==> src/rtl/pwm_gen_multi.sv <==
// Purpose : multi-channel PWM; shared period counter, per-channel compare/polarity, shadowed config committed at period boundaries.
// Latency : pwm_out is registered and lags cnt by one cycle; update_ack pulses the cycle after the commit edge.
// Backpressure: none; update_req is remembered as pending until the next boundary (or immediately while en=0).
// Ports   : clk, rst_n (async, active-low); en (global run); mode/period/duty/ch_enable (shadow inputs);
//           polarity (live); update_req/update_ack (commit handshake); cnt, dir, period_end (counter status);
//           pwm_out (registered outputs). With `define PWM_IRQ_EN: irq_clr in, irq out (sticky boundary flag).
module pwm_gen_multi #(
    parameter int CHANNELS = 4,
    parameter int WIDTH    = 16
) (
    input  logic                      clk,
    input  logic                      rst_n,
    input  logic                      en,
    input  logic                      mode,
    input  logic [WIDTH-1:0]          period,
    input  logic [CHANNELS*WIDTH-1:0] duty,
    input  logic [CHANNELS-1:0]       ch_enable,
    input  logic [CHANNELS-1:0]       polarity,
    input  logic                      update_req,
`ifdef PWM_IRQ_EN
    input  logic                      irq_clr,
    output logic                      irq,
`endif
    output logic                      update_ack,
    output logic [WIDTH-1:0]          cnt,
    output logic                      dir,
    output logic                      period_end,
    output logic [CHANNELS-1:0]       pwm_out
);

    localparam logic             MODE_CENTER = 1'b1;
    localparam logic [WIDTH-1:0] ONE         = {{(WIDTH-1){1'b0}}, 1'b1};

    // Active (committed) configuration.
    logic                mode_a;
    logic [WIDTH-1:0]    period_a;
    logic [WIDTH-1:0]    duty_a [CHANNELS];
    logic [CHANNELS-1:0] chen_a;

    logic                pending;
    logic                run_q;      // low only until the first edge after reset, keeps period_end quiet in reset
    logic                boundary;
    logic                commit;
    logic [WIDTH-1:0]    cnt_inc;
    logic [WIDTH-1:0]    cnt_nxt;
    logic                dir_nxt;
    logic [CHANNELS-1:0] raw;

    assign cnt_inc = cnt + ONE;

    always_comb begin
        boundary = 1'b0;
        if (period_a == '0)
            boundary = 1'b1;
        else if (mode_a == MODE_CENTER)
            boundary = (cnt == '0) && dir;
        else
            boundary = (cnt == period_a);
    end

    assign period_end = en && boundary && run_q;
    assign commit     = pending && (!en || boundary);

    // Free-running counter step. In center mode the state (cnt==0, dir==1) is the
    // bottom turnaround, so it is treated as the start of the up slope.
    always_comb begin
        cnt_nxt = '0;
        dir_nxt = 1'b0;
        if (period_a == '0) begin
            cnt_nxt = '0;
            dir_nxt = 1'b0;
        end else if (mode_a == MODE_CENTER) begin
            if (!dir || (cnt == '0)) begin
                cnt_nxt = cnt_inc;
                dir_nxt = (cnt_inc == period_a);
            end else begin
                cnt_nxt = cnt - ONE;
                dir_nxt = 1'b1;
            end
        end else begin
            cnt_nxt = boundary ? '0 : cnt_inc;
            dir_nxt = 1'b0;
        end
    end

    // On the down slope the compare also includes cnt==duty so the center-aligned
    // high time is exactly 2*duty cycles around the bottom of the triangle.
    // dir is always 0 in edge mode, so that term never fires there.
    always_comb begin
        raw = '0;
        for (int i = 0; i < CHANNELS; i++) begin
            raw[i] = en && chen_a[i] &&
                     ((cnt < duty_a[i]) ||
                      (dir && (cnt == duty_a[i]) && (duty_a[i] != '0)));
        end
    end

    always_ff @(posedge clk or negedge rst_n) begin
        if (!rst_n) begin
            mode_a     <= 1'b0;
            period_a   <= '0;
            chen_a     <= '0;
            for (int i = 0; i < CHANNELS; i++) duty_a[i] <= '0;
            pending    <= 1'b0;
            run_q      <= 1'b0;
            update_ack <= 1'b0;
            cnt        <= '0;
            dir        <= 1'b0;
            pwm_out    <= '0;
        end else begin
            run_q      <= 1'b1;
            // A request landing on the commit cycle is absorbed by that commit.
            pending    <= commit ? 1'b0 : (pending | update_req);
            update_ack <= commit;
            pwm_out    <= raw ^ polarity;
            if (commit) begin
                mode_a   <= mode;
                period_a <= period;
                chen_a   <= ch_enable;
                for (int i = 0; i < CHANNELS; i++) duty_a[i] <= duty[i*WIDTH +: WIDTH];
                cnt      <= '0;
                dir      <= 1'b0;
            end else if (!en) begin
                cnt      <= '0;
                dir      <= 1'b0;
            end else begin
                cnt      <= cnt_nxt;
                dir      <= dir_nxt;
            end
        end
    end

`ifdef PWM_IRQ_EN
    // Set wins over clear so a boundary is never lost to a late clear.
    always_ff @(posedge clk or negedge rst_n) begin
        if (!rst_n)
            irq <= 1'b0;
        else if (en && boundary)
            irq <= 1'b1;
        else if (irq_clr)
            irq <= 1'b0;
    end
`endif

endmodule

==> config.mk <==
export PLATFORM = ihp-sg13g2
export DESIGN_NAME = pwm_gen_multi
export DESIGN_NICKNAME = d
export VERILOG_FILES = /design/src/rtl/pwm_gen_multi.sv
export SDC_FILE = /design/constraint.sdc
export NUM_CORES = 1
export LEC_CHECK = 0
export BUFFER_PORTS_ARGS = -buffer_cell sg13g2_buf_1
export CORE_MARGIN = 17
export CORE_UTILIZATION = 29
export CTS_CLUSTER_DIAMETER = 120
export DETAILED_ROUTE_END_ITERATION = 8
export PLACE_DENSITY_LB_ADDON = 0.2
export SLEW_MARGIN = 20
export SYNTH_ARGS = -nofsm -noshare
export SYNTH_HDL_FRONTEND = slang
export SYNTH_SLANG_ARGS = --single-unit
==> constraint.sdc <==
create_clock -name clk -period 2.1 [get_ports clk]
set_input_delay 0.105 -clock clk [delete_from_list [all_inputs] [get_ports clk]]
set_output_delay 0.105 -clock clk [all_outputs]
set_load 0.02 [all_outputs]
==> flow_metrics.env, run 1 <==
export IMPL_path_cells="xor2_1 > nor4_2 > and4_1 > nand2_2 > mux2_1 > a21oi_2 > buf_2 > buf_1 > mux2_1"
export IMPL_synth_cell_count_leaders="109 x sg13g2_dfrbpq_1, 92 x sg13g2_mux2_1, 57 x sg13g2_nand2b_1"
export IMPL_insertion_delay_ns=0.31
export IMPL_report_final_setup_viol=0
export IMPL_worst_path_largest_cell_delay_ns=0.28
export IMPL_slew_violations=0
export IMPL_netlist_cell_type_count=38
export IMPL_power_density_mw_per_mm2=402.4
export IMPL_chipHeight_um=245.3
export IMPL_final_routed_wire_length_divided_by_cell_count_um=31.34
export IMPL_maxSlewHeadroom_pct=85.42
export IMPL_seq_area_frac_synth_pct=41.25
export IMPL_worst_endpoint_required_ns=2.28
export IMPL_maximum_number_of_pins_on_one_net_before_global_route_repair=17
export IMPL_detailed_place_hpwl_um=25740
export IMPL_rsz_0062_raised_after_global_routing="no"
export IMPL_worst_slack_ns=0.1833
export IMPL_clk_pin_slew_worst_paths_ns=0.03
export IMPL_hold_path_class="in2reg"
export IMPL_yosysMostFrequentCell="sg13g2_dfrbpq_1"
export IMPL_regToRegEndpoint="duty_a[19]"
export IMPL_num_antenna_cells=0
export IMPL_fmax_mhz=521.7
export IMPL_drc_errors=0
export IMPL_clock_root_buffer="sg13g2_buf_8"
export IMPL_yosys_area_top_type="sg13g2_dfrbpq_1"
export IMPL_tritoncts_num_buffers=17
export IMPL_via_count_of_the_first_global_routing_pass=6760
export IMPL_grt_first_pass_wirelength_um=48180
export IMPL_hold_viol_final=0
export IMPL_synth_top_area_share_pct=41.25
export IMPL_finalClockSkew_ns=0.008972
export IMPL_fin_setup_tns_ns=0
export IMPL_synth_area_per_cell_um2=16.90
export IMPL_ctsLongestPathBuffers=2
export IMPL_vias_per_cell=6.093
export IMPL_effective_utilization_at_floorplan_pct=29.55
export IMPL_pre_cts_ws_ns=0.1960
export IMPL_gp_routability_congestion=0.5051
export IMPL_grt_remaining_overflow=0
export IMPL_nets_final=1109
export IMPL_final_period_utilization_pct=91.27
export IMPL_cp_start_kind="flop"
export IMPL_result_of_the_run="complete, but fails checks"
export IMPL_first_iter_violations=279
export IMPL_port_buffers=115
export IMPL_maxCapViolations=0
export IMPL_cts_tree="built"
export IMPL_synth_area_top_cells="sg13g2_dfrbpq_1 41%, sg13g2_mux2_1 13%, sg13g2_nand2b_1 4.0%"
export IMPL_die_footprint_mm2=0.06016
export IMPL_drive_gt1_share_pct=4.130
export IMPL_ant_nets=0
export IMPL_min_path_cells=2
export IMPL_placeableCoreArea_mm2=0.04381
export IMPL_synth_top_flop_cell="sg13g2_dfrbpq_1"
export IMPL_row_count=55
export IMPL_synth_seq_cells=109
export IMPL_worstPathArrival_ns=2.10
export IMPL_via_count=6197
export IMPL_total_leakage_power_nw=1839
export IMPL_layout_min_cycle_time_ns=1.917
export IMPL_postRouteWirelength_um=31880
export IMPL_netlist_area_mm2=0.01295
export IMPL_r2r_start="cnt[3]"
export IMPL_multi_input_comb_area_mm2=0.006768
export IMPL_max_fanout_violation_count=1
export IMPL_gr_usage_all_layers_pct=7.037
export IMPL_violations="fanout limit"
export IMPL_number_of_h_tree_levels=4
export IMPL_drt_pass1_iter_count=5
export IMPL_tapcell_inserted=0
export IMPL_peakVddDrop_mv=5.501
export IMPL_worstHoldStart="period[12]"
export IMPL_floorplan_io_pins=116
export IMPL_worst_path_max_fanout=8
export IMPL_post_cts_resized_instances=0
export IMPL_clock_sink_total=109
export IMPL_ff_latch_area_mm2=0.005340
export IMPL_crit_path_frequent_cell="sg13g2_mux2_1"
export IMPL_postSynthCellCount=766
export IMPL_ys_warn_count=1
export IMPL_initial_antenna_violation_count=0
export IMPL_synth_net_count=859
export IMPL_critical_path_slowest_cell="sg13g2_dfrbpq_1"
export IMPL_worstMarginPinSlew_ns=0.3657
export IMPL_timing_worst_setup_path_type="reg2reg"
export IMPL_die_width_um=245.3
export IMPL_rrSetupSlack_ns=0.18
export IMPL_rr_worst_depth=9
export IMPL_fillCellCount=2796
export IMPL_worstSetupEndpointType="flop"
export IMPL_whs_endpoint="period_a[12]"
export IMPL_area_growth_syn_to_layout_pct=22.90
[registers in the layout (all words and copies together) (netlist names)]
name,cells
mode_a,1
run_q,1
chen_a,4
cnt,16
update_ack,1
pending,1
dir,1
pwm_out,4
duty_a,64
period_a,16
[critical path, delay by kind of cell (launching register included)]
kind            cells  cell delay, ns
mux                 2            0.37
simple gates        3            0.46
flops               1            0.28
xor+xnor            1            0.18
buf+inv             2            0.40
compound gates      1            0.11
[per-layer routing]
layer	part of all wire (%)	up-vias	wire, um	global-route usage [%]
Metal1	-	3297	-	-
Metal2	52	2813	16440	16.49
Metal3	47	83	14980	12.09
Metal4	1.3	4	424	0
Metal5	0.11	-	36	0
[metrics by stage]
step	util, %	cells	hold WS [ns]	power [mW]	area (um2)
final	36.32	1017	0.01808	6.403	15910
after global routing	36.32	1017	0.02012	6.677	15910
after CTS	36.28	1016	0.008748	6.455	15890
after detailed placement	31.36	911	0.2576	4.558	13740
after global placement	31.36	911	0.2574	4.559	13740
after floorplan	-	766	0.1883	4.258	12950
[layout by cell type, fill, tap and decap left out, types with 5 or more instances in the layout]
master                instances
sg13g2_dfrbpq_1             109
sg13g2_nand2_1               29
sg13g2_nor3_1                17
sg13g2_a21oi_1               32
sg13g2_a221oi_1              22
sg13g2_or2_1                  5
sg13g2_nand2b_1              57
sg13g2_inv_1                 27
sg13g2_buf_16                16
sg13g2_and2_1                18
sg13g2_nand3_1               19
sg13g2_o21ai_1               38
sg13g2_nor4_1                31
sg13g2_nor2_1                40
sg13g2_buf_2                 11
sg13g2_nand4_1               24
sg13g2_nand3b_1              14
sg13g2_mux2_1                92
sg13g2_nor2b_1               34
sg13g2_and3_1                 7
sg13g2_a22oi_1                8
sg13g2_xnor2_1               27
sg13g2_buf_1                187
sg13g2_dlygate4sd3_1         86
sg13g2_and4_1                12
sg13g2_xor2_1                32
[worst max path at each step]
stage | start | endpoint | slack [ns] | depth (start not counted)
floorplan | cnt[1] | duty_a[18] | 0.51 | 11
CTS | cnt[3] | duty_a[23] | 0.19 | 9
global route | cnt[3] | duty_a[19] | 0.03 | 9
detailed placement | cnt[3] | duty_a[18] | 0.20 | 9
finish | cnt[3] | duty_a[19] | 0.18 | 9
global placement | cnt[3] | duty_a[27] | 0.25 | 9
[power by group]
part	internal, mW	switching [mW]
sequential	3.27	0.301
combinational	0.631	0.422
clock	1.15	0.631
total	5.05	1.35
[logic make-up (layout without fill, tap and decap cells)]
| group | count (synthesis) | in the layout | share of synthesized area, % |
|---|---|---|---|
| buffers and inverters | 79 | 330 | 6.419 |
| flip-flops | 109 | 109 | 41.25 |
| XOR/XNOR | 59 | 59 | 6.615 |
| AND/OR/NAND/NOR | 319 | 319 | 23.81 |
| other | 1 | 1 | 0.05606 |
| AO/OA/AOI/OAI | 106 | 106 | 8.659 |
| multiplexers | 93 | 93 | 13.19 |
[layout make-up]
| type | instances | share of cell area [%] |
|---|---|---|
| Sequential cell | 109 | 33.56 |
| Clock inverter | 3 | 0.1026 |
| Clock buffer | 17 | 4.710 |
| Inverter | 24 | 0.8211 |
| Timing Repair Buffer | 286 | 18.22 |
| Tie cell | 1 | 0.04562 |
| Multi-Input combinational cell | 577 | 42.54 |
[what timing repair did]
action                    4_1_cts  5_1_grt
hold buffers                   85        1
setup buffers                   0        0
hold endpoints to repair       85        1
No activity file was read; power rests on OpenSTA's default activity.
==> inputs of run 2 (changes only) <==
--- a/config.mk
+++ b/config.mk
@@ -6,10 +6,12 @@
 export NUM_CORES = 1
 export LEC_CHECK = 0
 export BUFFER_PORTS_ARGS = -buffer_cell sg13g2_buf_1
+export CORE_ASPECT_RATIO = 0.6
 export CORE_MARGIN = 17
 export CORE_UTILIZATION = 29
 export CTS_CLUSTER_DIAMETER = 120
 export DETAILED_ROUTE_END_ITERATION = 8
+export MAX_ROUTING_LAYER = Metal4
 export PLACE_DENSITY_LB_ADDON = 0.2
 export SLEW_MARGIN = 20
 export SYNTH_ARGS = -nofsm -noshare
==> run 2 against run 1 <==
The flow still finishes with violations (fanout limit). Largest power group unchanged. Global-route usage up 2.9 points. First-iteration DRC count is 15% lower. Via count rose by 0.86%. Worst setup slack gained 0.074 ns. Fmax rose by 4.0%. Non-clock buffer count up 5. Sequential power about the same. Clock-buffer cell count did not move. Clock power hardly changed. Routed wire length increased by 2.7%. Worst hold slack improved by 0.0046 ns. Cell area grew 0.31%.
==> flow_metrics.env, run 2 (same netlist as run 1, synthesis figures left out) <==
export IMPL_tapcell_inserted=0
export IMPL_power_density_mw_per_mm2=401.4
export IMPL_initial_antenna_violation_count=0
export IMPL_report_final_setup_viol=0
export IMPL_drive_gt1_share_pct=4.012
export IMPL_total_leakage_power_nw=1803
export IMPL_ant_nets=0
export IMPL_drt_pass1_iter_count=4
export IMPL_p_comb_share_pct=16.6
export IMPL_drc_errors=0
export IMPL_port_buffers=115
export IMPL_peakVddDrop_mv=14.35
export IMPL_first_iter_violations=237
export IMPL_clock_sink_total=109
export IMPL_worstPathArrival_ns=2.03
export IMPL_post_cts_resized_instances=0
export IMPL_rr_worst_depth=8
export IMPL_largest_registers_ranked_by_flip_flop_count="duty_a (64), cnt (16), period_a (16)"
export IMPL_postRouteWirelength_um=32740
export IMPL_net_switching_power_mw=1.354
export IMPL_rrSetupSlack_ns=0.26
export IMPL_via_count=6250
export IMPL_floorplan_io_pins=116
export IMPL_critical_path_slowest_cell="sg13g2_dfrbpq_1"
export IMPL_r2r_start="cnt[13]"
export IMPL_post_cts_hold_buffer_count=85
export IMPL_row_count=42
export IMPL_worst_path_max_fanout=6
export IMPL_cts_tree="built"
export IMPL_global_routing_usage_on_metal3_pct=13.93
export IMPL_pre_cts_ws_ns=0.2548
export IMPL_pwr_share_seq_pct=55.8
export IMPL_clk_pin_slew_worst_paths_ns=0.03
export IMPL_gp_routability_congestion=0.6116
export IMPL_result_of_the_run="complete, but fails checks"
export IMPL_area_growth_syn_to_layout_pct=23.28
export IMPL_regToRegEndpoint="period_a[6]"
export IMPL_grt_first_pass_wirelength_um=49490
export IMPL_nets_final=1114
export IMPL_largest_register_ff_count=64
export IMPL_maxSlewHeadroom_pct=86.31
export IMPL_final_routed_wire_length_divided_by_cell_count_um=32.04
export IMPL_chipHeight_um=197.7
export IMPL_placeableCoreArea_mm2=0.04321
export IMPL_worstSetupEndpointType="flop"
export IMPL_cts_setup_buffers=0
export IMPL_max_fanout_violation_count=1
export IMPL_gr_usage_all_layers_pct=9.964
export IMPL_layout_min_cycle_time_ns=1.843
export IMPL_path_cells="nor3_1 > and3_2 > nand3_1 > mux2_1 > a21oi_2 > buf_1 > buf_1 > mux2_1"
export IMPL_hold_path_class="in2reg"
export IMPL_fin_setup_tns_ns=0
export IMPL_insertion_delay_ns=0.31
export IMPL_largest_register="duty_a"
export IMPL_metal4_layer_usage_reported_by_global_route_pct=0
export IMPL_power_switching_fraction_pct=21.13
export IMPL_die_footprint_mm2=0.06064
export IMPL_timing_worst_setup_path_type="reg2reg"
export IMPL_whs_endpoint="period_a[3]"
export IMPL_tritoncts_num_buffers=17
export IMPL_worst_path_largest_cell_delay_ns=0.26
export IMPL_effective_utilization_at_floorplan_pct=29.96
export IMPL_violations="fanout limit"
export IMPL_die_width_um=306.8
export IMPL_maximum_number_of_pins_on_one_net_before_global_route_repair=17
export IMPL_cp_start_kind="flop"
export IMPL_final_period_utilization_pct=87.77
export IMPL_worstMarginPinSlew_ns=0.3432
export IMPL_cell_internal_pwr_mw=5.050
export IMPL_slew_violations=0
export IMPL_fillCellCount=2736
export IMPL_fmax_mhz=542.5
export IMPL_worst_slack_ns=0.2568
export IMPL_rsz_0062_raised_after_global_routing="no"
export IMPL_number_of_h_tree_levels=4
export IMPL_maxCapViolations=0
export IMPL_worst_endpoint_required_ns=2.28
export IMPL_metal2_usage_pct=14.90
export IMPL_top_usage_layer="Metal2"
export IMPL_min_path_cells=2
export IMPL_detailed_place_hpwl_um=26640
export IMPL_num_antenna_cells=0
export IMPL_mostFrequentLayoutCells="193 x sg13g2_buf_1, 109 x sg13g2_dfrbpq_1, 92 x sg13g2_mux2_1"
export IMPL_vias_per_cell=6.115
export IMPL_grt_remaining_overflow=0
export IMPL_via_count_of_the_first_global_routing_pass=6957
export IMPL_finalClockSkew_ns=0.007169
export IMPL_worstHoldStart="period[3]"
export IMPL_ctsLongestPathBuffers=2
export IMPL_clock_root_buffer="sg13g2_buf_8"
export IMPL_layout_cells_most_common="sg13g2_buf_1"
export IMPL_clock_power_share_pct=27.6
export IMPL_hold_viol_final=0
==> run 2: changes by cell type in the layout (fill, tap and decap cells not counted) <==
cell	delta
sg13g2_buf_8	+1
sg13g2_buf_1	+6
sg13g2_buf_2	-2
==> run 2: per-layer routing <==
layer   vias up  routed length, um
Metal1     3318                  -
Metal5        -                  0
Metal4        0                333
Metal2     2878              15210
Metal3       54              17200
==> run 2: power groups by stage <==
stage,Clock [mW],Sequential [mW],Combinational [mW]
6_report,1.77,3.58,1.06
5_1_grt,1.89,3.63,1.17
4_1_cts,1.80,3.58,1.06
3_5_place_dp,0,3.61,0.962
3_3_place_gp,0,3.61,0.964
2_1_floorplan,0,3.47,0.789
==> run 2: how the worst max path moves through the flow <==
stage / startpoint / to / cells past startpoint
final: cnt[13] / period_a[6] / 8
after global routing: cnt[15] / duty_a[19] / 9
after CTS: cnt[15] / period_a[6] / 9
after detailed placement: cnt[15] / period_a[5] / 9
after global placement: cnt[13] / duty_a[17] / 8
after floorplan: cnt[1] / duty_a[18] / 11
==> run 2: through the flow <==
stage / total power [mW] / instances / hold slack, ns / utilization, % / area (um2)
global placement: 4.571 / 916 / 0.2570 / 31.91 / 13790
floorplan: 4.258 / 766 / 0.1883 / - / 12950
finish: 6.406 / 1022 / 0.02269 / 36.94 / 15960
CTS: 6.448 / 1021 / 0.002344 / 36.90 / 15940
global route: 6.688 / 1022 / 0.001414 / 36.94 / 15960
detailed placement: 4.567 / 916 / 0.2770 / 31.91 / 13790
==> run 2: layout make-up <==
class / count / area (um2) / share of cell area, %
Clock buffer: 17 / 749.3 / 4.695
Clock inverter: 3 / 16.33 / 0.1023
Inverter: 24 / 130.6 / 0.8186
Multi-Input combinational cell: 577 / 6768 / 42.41
Sequential cell: 109 / 5340 / 33.46
Tie cell: 1 / 7.258 / 0.04548
Timing Repair Buffer: 291 / 2948 / 18.47
==> run 2: worst max-delay path: cells and delay by family (launching register included) <==
| family | cells | cell delay (ns) |
|---|---|---|
| AOI/OAI and AO/OA | 1 | 0.15 |
| buffers and inverters | 2 | 0.36 |
| DFF | 1 | 0.26 |
| muxes | 2 | 0.38 |
| and+or+nand+nor | 3 | 0.58 |
